==> config.mk <==
export PLATFORM = asap7
export DESIGN_NAME = spi_reg_peripheral
export DESIGN_NICKNAME = d
export VERILOG_FILES = /design/src/rtl/spi_pkg.sv /design/src/rtl/spi_reg_peripheral_sync_edge.sv /design/src/rtl/spi_reg_peripheral.sv
export SDC_FILE = /design/constraint.sdc
export NUM_CORES = 1
export LEC_CHECK = 0
export BUFFER_PORTS_ARGS = -buffer_cell BUFx2_ASAP7_75t_R
export CORE_ASPECT_RATIO = 0.5
export CORE_UTILIZATION = 45
export CORNER = TC
export CTS_CLUSTER_SIZE = 8
export DETAILED_ROUTE_END_ITERATION = 12
export HOLD_SLACK_MARGIN = 6.0
export PLACE_DENSITY = 0.68
export SYNTH_ARGS = -nofsm -noshare
export SYNTH_HDL_FRONTEND = slang
export SYNTH_SLANG_ARGS = --single-unit
==> constraint.sdc <==
# times in ps, capacitances in fF
create_clock -name clk -period 400 [get_ports clk]
set_clock_uncertainty 10 [all_clocks]
set_input_delay 80 -clock clk [delete_from_list [all_inputs] [get_ports clk]]
set_output_delay 80 -clock clk [all_outputs]
set_load 1 [all_outputs]
==> src/rtl/spi_pkg.sv <==
// spi_pkg: shared FSM states, frame layout constants and frame-width helper for the SPI register peripheral
package spi_pkg;

   typedef enum logic [1:0] {
      IDLE  = 2'd0,
      SHIFT = 2'd1,
      CHECK = 2'd2
   } state_t;

   // R/W is the first bit on the wire, so it lands in the shift register MSB
   localparam int RW_BIT = 0;

   function automatic int frame_w(input int addr_w, input int data_w);
      return 1 + addr_w + data_w;
   endfunction

endpackage

==> src/rtl/spi_reg_peripheral_sync_edge.sv <==
// spi_sync_edge: multi-stage input synchroniser with one-clk rise/fall pulses on the synchronised level
module spi_sync_edge #(
   parameter int SYNC_STAGES = 2
) (
   input  logic clk,
   input  logic rst_n,
   input  logic d,
   output logic q,
   output logic rise,
   output logic fall
);

   logic [SYNC_STAGES-1:0] sync;
   logic                   prev;

   // shift the async input through the chain and remember the previous synced level
   always_ff @(posedge clk or negedge rst_n) begin
      if (!rst_n) begin
         sync <= '0;
         prev <= 1'b0;
      end else begin
         sync <= {sync[SYNC_STAGES-2:0], d};
         prev <= sync[SYNC_STAGES-1];
      end
   end

   assign q    = sync[SYNC_STAGES-1];
   assign rise = q & ~prev;
   assign fall = ~q & prev;

endmodule

==> src/rtl/spi_reg_peripheral.sv <==
// spi_reg_peripheral: clk-domain SPI mode-0 write-register bank; define SPI_READBACK_EN to add the cipo readback port
module spi_reg_peripheral
   import spi_pkg::*;
#(
   parameter int NUM_REGS    = 5,
   parameter int DATA_W      = 8,
   parameter int ADDR_W      = 7,
   parameter int SYNC_STAGES = 2
) (
   input  logic                       clk,
   input  logic                       rst_n,
   input  logic                       cs_n,
   input  logic                       sclk,
   input  logic                       copi,
   output logic [NUM_REGS*DATA_W-1:0] regs,
   output logic                       wr_valid,
   output logic [ADDR_W-1:0]          wr_addr,
   output logic                       frame_err
`ifdef SPI_READBACK_EN
   ,
   output logic                       cipo
`endif
);

   localparam int FRAME_W = frame_w(ADDR_W, DATA_W);
   localparam int CNT_W   = $clog2(FRAME_W + 2);
   localparam int RW_IDX  = FRAME_W - 1 - RW_BIT;
`ifdef SPI_READBACK_EN
   localparam bit RB_EN = 1'b1;
`else
   localparam bit RB_EN = 1'b0;
`endif

   logic               sclk_rise, sclk_fall, cs_rise, cs_fall, copi_s;
   logic               unused_sclk_q, unused_cs_q, unused_copi_r, unused_copi_f;
   state_t             state;
   logic [CNT_W-1:0]   cnt;
   logic [FRAME_W-1:0] sr;
   logic [DATA_W-1:0]  bank [NUM_REGS];
   logic               f_rw, len_ok, addr_ok, frame_ok, commit, discard;
   logic [ADDR_W-1:0]  f_addr;
   logic [DATA_W-1:0]  f_data;

   spi_sync_edge #(.SYNC_STAGES(SYNC_STAGES)) u_sclk (
      .clk(clk), .rst_n(rst_n), .d(sclk), .q(unused_sclk_q), .rise(sclk_rise), .fall(sclk_fall)
   );

   spi_sync_edge #(.SYNC_STAGES(SYNC_STAGES)) u_cs (
      .clk(clk), .rst_n(rst_n), .d(cs_n), .q(unused_cs_q), .rise(cs_rise), .fall(cs_fall)
   );

   spi_sync_edge #(.SYNC_STAGES(SYNC_STAGES)) u_copi (
      .clk(clk), .rst_n(rst_n), .d(copi), .q(copi_s), .rise(unused_copi_r), .fall(unused_copi_f)
   );

   assign f_rw     = sr[RW_IDX];
   assign f_addr   = sr[FRAME_W-2 -: ADDR_W];
   assign f_data   = sr[DATA_W-1:0];
   assign len_ok   = cnt == CNT_W'(FRAME_W);
   assign addr_ok  = {1'b0, f_addr} < (ADDR_W+1)'(NUM_REGS);
   assign frame_ok = len_ok && addr_ok;
   assign commit   = state == CHECK && frame_ok && f_rw;
   assign discard  = state == CHECK && !(frame_ok && (f_rw || RB_EN));

   // frame FSM: a cs_n fall (re)starts a frame, sclk rises shift bits in, cs_n rise ends it
   always_ff @(posedge clk or negedge rst_n) begin
      if (!rst_n) begin
         state <= IDLE;
         cnt   <= '0;
         sr    <= '0;
      end else begin
         case (state)
            IDLE: if (cs_fall) begin
               cnt   <= '0;
               sr    <= '0;
               state <= SHIFT;
            end
            SHIFT: if (cs_fall) begin
               cnt <= '0;
               sr  <= '0;
            end else begin
               if (sclk_rise) begin
                  sr  <= {sr[FRAME_W-2:0], copi_s};
                  cnt <= (cnt == CNT_W'(FRAME_W + 1)) ? cnt : cnt + CNT_W'(1);
               end
               if (cs_rise) state <= CHECK;
            end
            default: state <= IDLE;
         endcase
      end
   end

   // commit or discard the checked frame; registers only change on a good write
   always_ff @(posedge clk or negedge rst_n) begin
      if (!rst_n) begin
         wr_valid  <= 1'b0;
         frame_err <= 1'b0;
         wr_addr   <= '0;
         for (int k = 0; k < NUM_REGS; k++) bank[k] <= '0;
      end else begin
         wr_valid  <= commit;
         frame_err <= discard;
         if (commit) wr_addr <= f_addr;
         for (int k = 0; k < NUM_REGS; k++)
            if (commit && f_addr == ADDR_W'(k)) bank[k] <= f_data;
      end
   end

   for (genvar k = 0; k < NUM_REGS; k++) begin : g_flat
      assign regs[k*DATA_W +: DATA_W] = bank[k];
   end

`ifdef SPI_READBACK_EN
   logic [DATA_W-1:0] rd_sr, rd_word;
   logic              rd_act;

   // register selected by the address bits just shifted in (low bits of sr before data arrives)
   always_comb begin
      rd_word = '0;
      for (int k = 0; k < NUM_REGS; k++)
         if (sr[ADDR_W-1:0] == ADDR_W'(k)) rd_word = bank[k];
   end

   // on sclk falls: load the word after the last address bit, then shift it out MSB first
   always_ff @(posedge clk or negedge rst_n) begin
      if (!rst_n) begin
         rd_act <= 1'b0;
         rd_sr  <= '0;
      end else if (state != SHIFT || cs_fall) begin
         rd_act <= 1'b0;
      end else if (sclk_fall) begin
         if (cnt == CNT_W'(1 + ADDR_W)) begin
            rd_act <= !sr[ADDR_W] && ({1'b0, sr[ADDR_W-1:0]} < (ADDR_W+1)'(NUM_REGS));
            rd_sr  <= rd_word;
         end else begin
            rd_sr <= rd_sr << 1;
            if (cnt >= CNT_W'(FRAME_W)) rd_act <= 1'b0;
         end
      end
   end

   assign cipo = rd_act & rd_sr[DATA_W-1];
`else
   logic unused_sclk_fall;
   assign unused_sclk_fall = sclk_fall;
`endif

endmodule

==> results of run 1 <==
==> flip-flops by register name, indices dropped and copies added, names as in the netlist <==
register and cells:
cnt 5, frame_err 1, regs 40, sr 16, state 2, u_copi.sync 2, u_cs.prev 1, u_cs.sync 2
u_sclk.prev 1, u_sclk.sync 2, wr_addr 7, wr_valid 1
==> worst max-delay path, stage by stage, from the launching register on <==
cell	delay, ps
DFFASRHQNx1	93
AOI21x1	26
OR4x2	60
OR5x2	73
AND2x2	30
AOI21x1	12
==> through the flow <==
| stage | util, % | hold slack [ps] | setup slack [ps] | power, uW | std cells |
|---|---|---|---|---|---|
| finish | 54.1 | 20.8 | 72.7 | 321 | 535 |
| global route | 54.1 | 15.0 | 65.9 | 332 | 535 |
| CTS | 54.1 | 18.8 | 76.2 | 323 | 535 |
| detailed placement | 52.5 | 37.1 | 75.1 | 180 | 517 |
| global placement | 52.5 | 37.2 | 75.3 | 180 | 517 |
| floorplan | - | 36.6 | 101 | 173 | 427 |
==> worst min path at each step <==
stage / to / slack, ps / cells after the start
after floorplan: u_copi.sync[1]$_DFF_PN0_ / 37 / 1
after global placement: u_sclk.sync[1]$_DFF_PN0_ / 37 / 1
after detailed placement: u_copi.sync[1]$_DFF_PN0_ / 37 / 1
after CTS: u_cs.sync[0]$_DFF_PN0_ / 19 / 2
after global routing: u_cs.sync[0]$_DFF_PN0_ / 15 / 2
final: u_cs.sync[0]$_DFF_PN0_ / 21 / 2
==> area by class of cell <==
cell class              count  area (um^2)
fillers                   635         53.2
flip-flops and latches     80         30.3
multi-input cells         183         18.6
repair buffers             57         4.23
tie cells                  80         3.50
inverters                  64         2.80
well taps                  56         1.63
clock buffers              11         1.27
clock inverters             4        0.350
==> cell families (layout without fill, tap and decap cells) <==
group	after synthesis	count (layout)
adder cells (fa/ha/maj)	1	1
AO/OA/AOI/OAI	68	68
other	1	80
AND/OR/NAND/NOR	113	113
buffers and inverters	84	136
flip-flops	80	80
XOR/XNOR	1	1
==> routing by layer <==
layer	share of wire, %	GRT usage [%]	vias to the layer above
M1	-	-	1287
M2	40	16.8	1896
M3	49	12.9	183
M4	8.2	2.73	38
M5	3.3	2.27	0
M6	0	0	0
M7	0	0	-
==> cell usage in the layout, fill, tap and decap left out, drive strengths merged <==
master,instances
OA21,3
OR4,6
AND5,2
TIEHI,80
XNOR2,1
NOR2,4
AND4,6
AOI21,43
OA211,1
OR3,22
OR2,1
MAJ,1
DFFASRHQN,80
BUF,68
OR5,7
AND3,4
NAND2,7
AO32,2
AND2,53
OAI21,19
INV,68
NAND3,1
==> what timing repair did <==
item / 4_1_cts / 5_1_grt
hold buffers: 3 / 0
endpoints found under the hold margin: 3 / 0
endpoints found under the setup margin: 0 / 0
==> where the power goes <==
group	switching (uW)	total, uW	internal [uW]
Combinational	22.0	29.1	7.13
Clock	82.6	145	62.2
Sequential	6.77	147	140
==> results.md, run 1 <==
- Die area: 169 um^2
- Antenna diodes: 0
- Outcome: finished clean
- Worst IR drop on VDD: around 0.0019 V
- CP Class: reg2reg
- FF-to-FF setup slack: 73 ps
- Max Root-Sink Buffers: 2
- Simple-gate share of the synthesized area: approximately a fifth
- Count leader, synth: DFFASRHQNx1
- Main combinational cell family by area after synthesis: simple AND/OR/NAND/NOR gates
- Max frequency: just over 3000 MHz
- Commonest cells in the netlist: DFFASRHQNx1, INVx1, AND2x2
- Clk sinks: 80
- Setup crit start: sr[9]$_DFFE_PN0P_
- Placement Cell Area: approximately 60 um^2
- Hold Path Class: in2reg
- IO Port Bufs: 53
- Worst r2r src: sr[9]$_DFFE_PN0P_
- Req. time, crit path: ~430 ps
- Number of global-route vias before repair: approximately 3100
- Area contributors post-synth: DFFASRHQNx1, AOI21x1, AND2x2
- CTS tree: done
- WL per Instance: ~1.8 um
- CP arrival: around 360 ps
- Lkg Pwr: ~0.046 uW
- Final Setup Violations: 0
- Initial Utilization: between 40% and 50%
- First-iteration detailed-routing DRC count: approximately 110
- Clk slew on worst S/H paths: about 25 ps
- Asr flop ratio synth: 100%
- Synth warn: 1
- WL M4: between 70 and 80 um
- Setup TNS: 0 ps
- Routed vias: ~3400
- Htree depth: 3
- Die height: between 9 and 10 um
- Routed M3 length: about 460 um
- Final wirelength: 942 um
- Minimum clock period: roughly 330 ps
- Clock root buffer: BUFx4
- RSZ-0062 raised after global routing: false
- CP Capture Type: flip-flop
- Worst hold start: cs_n
- Vias per cell: approximately 6.4
- Design area: roughly 63 um^2
- Share of layout cells above drive strength 1: between 20% and 30%
- TritonCTS Buffers: 9
- CP endpoint: regs[32]$_DFFE_PN0P_
- Relative max-transition margin: between 40% and 50%
- Post-synthesis register bit count: 80
- Sequential share of the synthesized area: ~57%
- Synth area leader: DFFASRHQNx1
- Clock latency at the later pin of the worst-skew pair: ~64 ps
- Compound-Gate Fraction of Synth Area: 14.8%
- Synthesized area: ~53 um^2
- Post-route ant nets: 0
- Core area: roughly 120 um^2
- Post-cts sizing count: 0
- Row count: 28
- Global Route Usage Sum: 7.03%
- # Max-Cap Violations: 0
- Post-CTS Setup Repair Bufs: 0
- Worst r2r path cells: 5
- Detailed placer's ending HPWL: 659 um
- Gr ovfl total: 0
- Slew @ Worst Pin: about 160 ps
- M2 Wirelength: 374 um
- Final worst-path cycle share: around 82%
- Post-synthesis instance total: 348
- Area Growth Syn to Fin: 17.3%
- Ys flop type: DFFASRHQNx1
- Average size of a mapped cell: approximately 0.15 um^2
- DRC Markers: 0
- Power density cells: a little over 5000 nW/um^2
- Largest net degree at the start of global routing: 81
- Gpl congestion: about 0.54
- Worst-path maximum fanout: 9
- Io pins: 54
- Post-synthesis xor/xnor area fraction: less than 1%
- R2r endpoint: regs[32]$_DFFE_PN0P_
- Global-route wire length before repair: ~1.5 mm
- Adder-cell share of the synthesized area: less than 1%
- Synth unique cells: 25
- Final max-slew violation count: 0
- Final #Nets: 480
- Final hold violations: 0
- Die Wd: 17.4 um
- Synth top area share: about 57%
- CP startpoint kind: flip-flop
- Drt pass-1 iters: 3
(Power assumes the default switching activity.)
==> inputs of run 2 (changes only) <==
==> constraint.sdc (replaced) <==
# times in ps, capacitances in fF
create_clock -name clk -period 310 [get_ports clk]
set_clock_uncertainty 10 [all_clocks]
set_input_delay 62 -clock clk [delete_from_list [all_inputs] [get_ports clk]]
set_output_delay 62 -clock clk [all_outputs]
set_load 1 [all_outputs]
==> run 2 against run 1 <==
Compared with the run above:
- critical path depth unchanged
- global-route usage grew 0.20 points
- routed wire length rose by 3.6%
- non-clock buffer count is 26 higher
- combinational power up 70%
- total power is 35% higher
- sequential cell count stayed put
- die area is the same
- final area is 4.1% higher
- worst hold slack worse by 14 ps
- highest routed layer unchanged
==> results.md, run 2 (same netlist as run 1, synthesis figures left out) <==
- Outcome: finished clean
- Max FFs per register: 40
- Switching share of power: 35.1%
- Worst r2r src: cnt[4]$_DFFE_PN0P_
- Max frequency: ~3400 MHz
- First-iteration detailed-routing DRC count: 55
- Hold Path Class: in2async
- Largest net degree at the start of global routing: between 80 and 90
- FF-to-FF setup slack: roughly 15 ps
- Global Route Usage Sum: under 10%
- Htree depth: 3
- Clk pwr share: between 40% and 50%
- Number of global-route vias before repair: approximately 3200
- Global-route wire length before repair: roughly 1.6 mm
- WL per Instance: 1.74 um
- Antenna diodes: 0
- CP Class: reg2reg
- Sw power: around 150 uW
- Final Setup Violations: 0
- Worst r2r path cells: 5
- Final wirelength: roughly 980 um
- WP depth: 5
- Worst IR drop on VDD: ~0.0030 V
- CP endpoint: regs[33]$_DFFE_PN0P_
- Req. time, crit path: roughly 360 ps
- CP max stage cell: AND5x1
- Share of layout cells above drive strength 1: between 30% and 40%
- Total power: between 400 and 500 uW
- Area Growth Syn to Fin: 22.1%
- Final #Nets: between 500 and 600
- Die height: about 9.7 um
- Final max-slew violation count: 0
- Setup TNS: 0 ps
- Detailed placer's ending HPWL: 680 um
- Final worst-path cycle share: between 90% and 100%
- Most frequent cells in the layout: DFFASRHQNx1, TIEHIx1, INVx1, BUFx2, AND2x2
- Clock latency at the later pin of the worst-skew pair: approximately 64 ps
- DRC Markers: 0
- Gpl congestion: between 0.5 and 0.6
- Max Root-Sink Buffers: 2
- Vias per cell: ~6.4
- Seq pwr share: between 40% and 50%
- Post-route ant nets: 0
- Routed vias: 3592
- CP startpoint kind: flip-flop
- Worst-path maximum fanout: 8
- CP peak stage delay: ~77 ps
- Worst-path cell chain: INVx1, AND4x1, AND2x2, AND5x1, AOI21x1
- TritonCTS Buffers: 9
- RSZ-0062 raised after global routing: false
- # Max-Cap Violations: 0
- CP arrival: ~340 ps
- CP Capture Type: flip-flop
- CTS tree: done
- Die area: ~170 um^2
- Row count: 28
- Post-cts sizing count: 0
- CP top delay family: simple AND/OR/NAND/NOR gates
- Crit path buf inv count: 1
- Relative max-transition margin: between 40 and 50%
- Clock root buffer: BUFx4
- Drt pass-1 iters: 4
- IO Port Bufs: 53
- Clk slew on worst S/H paths: between 20 and 30 ps
- Setup crit start: cnt[4]$_DFFE_PN0P_
- Gr ovfl total: 0
- Lkg Pwr: 0.0506 uW
- Core area: approximately 120 um^2
- Initial Utilization: between 40% and 50%
- Minimum clock period: 295 ps
- Internal power: roughly 280 uW
- Final hold violations: 0
- Logic pwr share: 11.4%
- Clk sinks: 80
- Die Wd: ~17 um
- R2r endpoint: regs[33]$_DFFE_PN0P_
- Io pins: 54
- Power density cells: between 6000 and 7000 nW/um^2
- Slew @ Worst Pin: 163 ps
[run 2: changes by cell type in the layout (fill, tap and decap cells not counted)]
| cell | delta |
|---|---|
| BUFx3 | +23 |
| BUFx2 | +3 |
| BUFx10 | +1 |
| BUFx8 | -1 |
| CKINVDCx5p33 | +1 |
| INVx5 | +1 |
| INVx6 | -1 |
[run 2: area by class of cell]
type,instances,area (um^2)
clock inverters,5,0.656
well taps,56,1.63
repair buffers,83,6.46
multi-input cells,183,18.6
tie cells,80,3.50
fillers,614,50.7
inverters,64,2.80
flip-flops and latches,80,30.3
clock buffers,11,1.30
[run 2: how the worst min path moves through the flow]
stage                                         from  slack [ps]  depth (start not counted)                  endpoint
after floorplan                              rst_n          31                          0        cnt[0]$_DFFE_PN0P_
after global placement    u_sclk.sync[0]$_DFF_PN0_          37                          1  u_sclk.sync[1]$_DFF_PN0_
after detailed placement  u_copi.sync[0]$_DFF_PN0_          38                          1  u_copi.sync[1]$_DFF_PN0_
after CTS                                    rst_n          14                          2      regs[17]$_DFFE_PN0P_
after global routing                         rst_n          13                          2       regs[6]$_DFFE_PN0P_
final                                        rst_n           7                          2      regs[20]$_DFFE_PN0P_
[run 2: timing repair]
action | in CTS | in global routing
hold endpoints to repair | 3 | 0
setup buffers | 0 | 0
hold buffers | 6 | 0
[run 2: power groups by stage]
stage               Sequential (uW)  Clock, uW  Combinational [uW]
floorplan                       191          0                32.1
global placement                191          0                47.7
detailed placement              191          0                47.8
CTS                             185        200                49.2
global route                    185        210                52.3
finish                          185        198                49.4
[run 2: stage by stage]
| step | util (%) | hold WS [ps] | instances | instance area, um^2 | setup WS (ps) |
|---|---|---|---|---|---|
| after global routing | 56.3 | 12.9 | 562 | 65.3 | 8.24 |
| final | 56.3 | 6.82 | 562 | 65.3 | 14.8 |
| after detailed placement | 54.3 | 37.6 | 540 | 62.9 | 15.5 |
| after global placement | 54.3 | 36.9 | 540 | 62.9 | 20.4 |
| after floorplan | - | 30.8 | 427 | 56.9 | 10.8 |
| after CTS | 56.3 | 14.5 | 562 | 65.3 | 15.7 |
[run 2: routing by layer]
metal  vias to the layer above  wire length (um)  track usage (%)
M1                        1340                 -                -
M2                        2031               402             17.1
M3                         179               465             13.5
M4                          42                72             2.48
M5                           0                34             2.54
M6                           0                 0                0
M7                           -                 0                0
==> inputs of run 3 (changes only) <==
--- a/config.mk
+++ b/config.mk
@@ -15,4 +15,6 @@
 export PLACE_DENSITY = 0.68
 export SYNTH_ARGS = -nofsm -noshare
 export SYNTH_HDL_FRONTEND = slang
+export SYNTH_HIERARCHICAL = 1
+export SYNTH_MINIMUM_KEEP_SIZE = 0
 export SYNTH_SLANG_ARGS = --single-unit
==> run 3 against run 2 <==
Compared with the run above:
- sequential power up 5%
- area after synthesis increased by 4.9%
- worst setup slack worse by 5.4 ps
- first-iteration DRC count increased by 29%
- critical endpoint is now regs[30]$_DFFE_PN0P_
- largest power group is now sequential cells
==> results.md, run 3 <==
- Max FFs per register: 40
- Clock latency at the later pin of the worst-skew pair: between 60 and 70 ps
- First-iteration detailed-routing DRC count: slightly above 70
- Hold Path Class: in2async
- CP Class: reg2reg
- Post-CTS Setup Repair Bufs: 0
- Die height: around 10 um
- CTS tree: done
- CP startpoint kind: flip-flop
- Req. time, crit path: 344 ps
- Setup crit start: sr[13]$_DFFE_PN0P_
- DRC Markers: 0
- Outcome: finished clean
- Gr ovfl total: 0
- Total power: between 400 and 500 uW
- Slew @ Worst Pin: 131 ps
- TritonCTS Buffers: 9
- IO Port Bufs: 53
- CP Capture Type: flip-flop
- Global Route Usage Sum: 7.41%
- Post-route ant nets: 0
- Die area: about 180 um^2
- WL per Instance: about 1.8 um
- Lkg Pwr: between 0.05 and 0.06 uW
- Worst-path maximum fanout: 9
- Gpl congestion: 0.543
- Die Wd: 17.8 um
- CP arrival: ~330 ps
- # Max-Cap Violations: 0
- Vias per cell: between 6 and 7
- Max frequency: ~3300 MHz
- Final max-slew violation count: 0
- Routed M3 length: between 500 and 600 um
- Synthesized area: approximately 56 um^2
- Most frequent cells in the layout: DFFASRHQNx1, TIEHIx1, INVx1, BUFx2, AOI21x1
- Worst-path cell chain: NAND3x2, OR5x1, OR4x1, AND2x2, AOI21x1
- CP max stage cell: DFFASRHQNx1
- Final WS setup: between 9 and 10 ps
- Routed vias: roughly 3600
- Power density cells: between 6000 and 7000 nW/um^2
- Pre-CTS WS: roughly 7.3 ps
- Antenna diodes: 0
- Final hold violations: 0
- Drt pass-1 iters: 3
- Number of global-route vias before repair: roughly 3400
- CP peak stage delay: approximately 74 ps
- M2 Wirelength: slightly below 400 um
- Final Setup Violations: 0
- Max Root-Sink Buffers: 2
- Final #Nets: slightly above 500
- Post-synthesis instance total: 360
- Minimum clock period: about 300 ps
- Area Growth Syn to Fin: 20.2%
- Clock root buffer: BUFx4
- Crit path buf inv count: 0
- Detailed placer's ending HPWL: about 730 um
- Largest net degree at the start of global routing: 34
- Global-route wire length before repair: around 1.7 mm
- Clk slew on worst S/H paths: roughly 24 ps
- Core area: between 100 and 150 um^2
- Final worst-path cycle share: 97.0%
- Io pins: 54
- Share of layout cells above drive strength 1: 33.3%
- Setup TNS: 0 ps
- Average size of a mapped cell: roughly 0.16 um^2
- Initial Utilization: between 40% and 50%
- CP top delay family: simple AND/OR/NAND/NOR gates
- Row count: 28
- Final wirelength: between 1 and 1.5 mm
- Worst IR drop on VDD: 0.00242 V
- Clk sinks: 80
- Worst r2r src: sr[13]$_DFFE_PN0P_
- Relative max-transition margin: about 59%
- Htree depth: 3
- WL M4: about 77 um
- RSZ-0062 raised after global routing: false
- Synth warn: 35
==> run 3: repair_timing <==
| item | 4_1_cts | 5_1_grt |
|---|---|---|
| hold buffers | 7 | 0 |
| gates resized for setup | 0 | 1 |
| setup endpoints to repair | 0 | 1 |
| endpoints found under the hold margin | 9 | 0 |
==> run 3: power by group <==
part / internal, uW / leakage, uW / switching [uW]
Combinational: 27.7 / 0.0396 / 50.8
Sequential: 187 / 0.0116 / 6.52
Clock: 78.1 / 0.00190 / 108
==> run 3: final timing paths <==
| kind | to | slack [ps] | depth (start not counted) |
|---|---|---|---|
| max in group asynchronous | wr_valid$_DFF_PN0_ | 178 | 3 |
| hold / removal | cnt[3]$_DFFE_PN0P_ | 17 | 2 |
| setup reg to reg | regs[30]$_DFFE_PN0P_ | 9 | 5 |
| min in group clk | u_cs/sync[0]$_DFF_PN0_ | 18 | 3 |
| hold reg to reg | u_cs/sync[1]$_DFF_PN0_ | 35 | 1 |
| setup / recovery | regs[30]$_DFFE_PN0P_ | 9 | 5 |
==> run 3: per-stage QoR <==
stage,std cells,instance area (um^2),utilization [%],hold WS (ps)
final,570,67.4,56.7,17.0
after global routing,570,67.4,56.7,14.1
after CTS,570,67.4,56.7,15.4
after detailed placement,547,65.3,54.9,37.0
after global placement,547,65.3,54.9,36.9
after floorplan,436,59.4,-,30.8
==> run 3: area by class of cell <==
class,instances,area (um^2)
Fill cell,630,51.4
Multi-Input combinational cell,183,20.3
Clock inverter,4,0.335
Clock buffer,12,1.27
Tie cell,80,3.50
Inverter,71,3.27
Tap cell,56,1.63
Sequential cell,80,30.3
Timing Repair Buffer,84,6.77
==> run 3: worst register-to-register path, stage delays in order, from the launching register on <==
cell         delay (ps)
DFFASRHQNx1          74
NAND3x2              15
OR5x1                65
OR4x1                69
AND2x2               37
AOI21x1              12
==> run 3: layer usage <==
layer / vias up / track usage (%) / share of wire [%]
M2: 2020 / 16.5 / 39
M7: - / 0 / 0
M5: 0 / 2.13 / 3.2
M4: 45 / 2.65 / 7.6
M6: 0 / 0 / 0
M1: 1356 / - / -
M3: 170 / 15.0 / 50
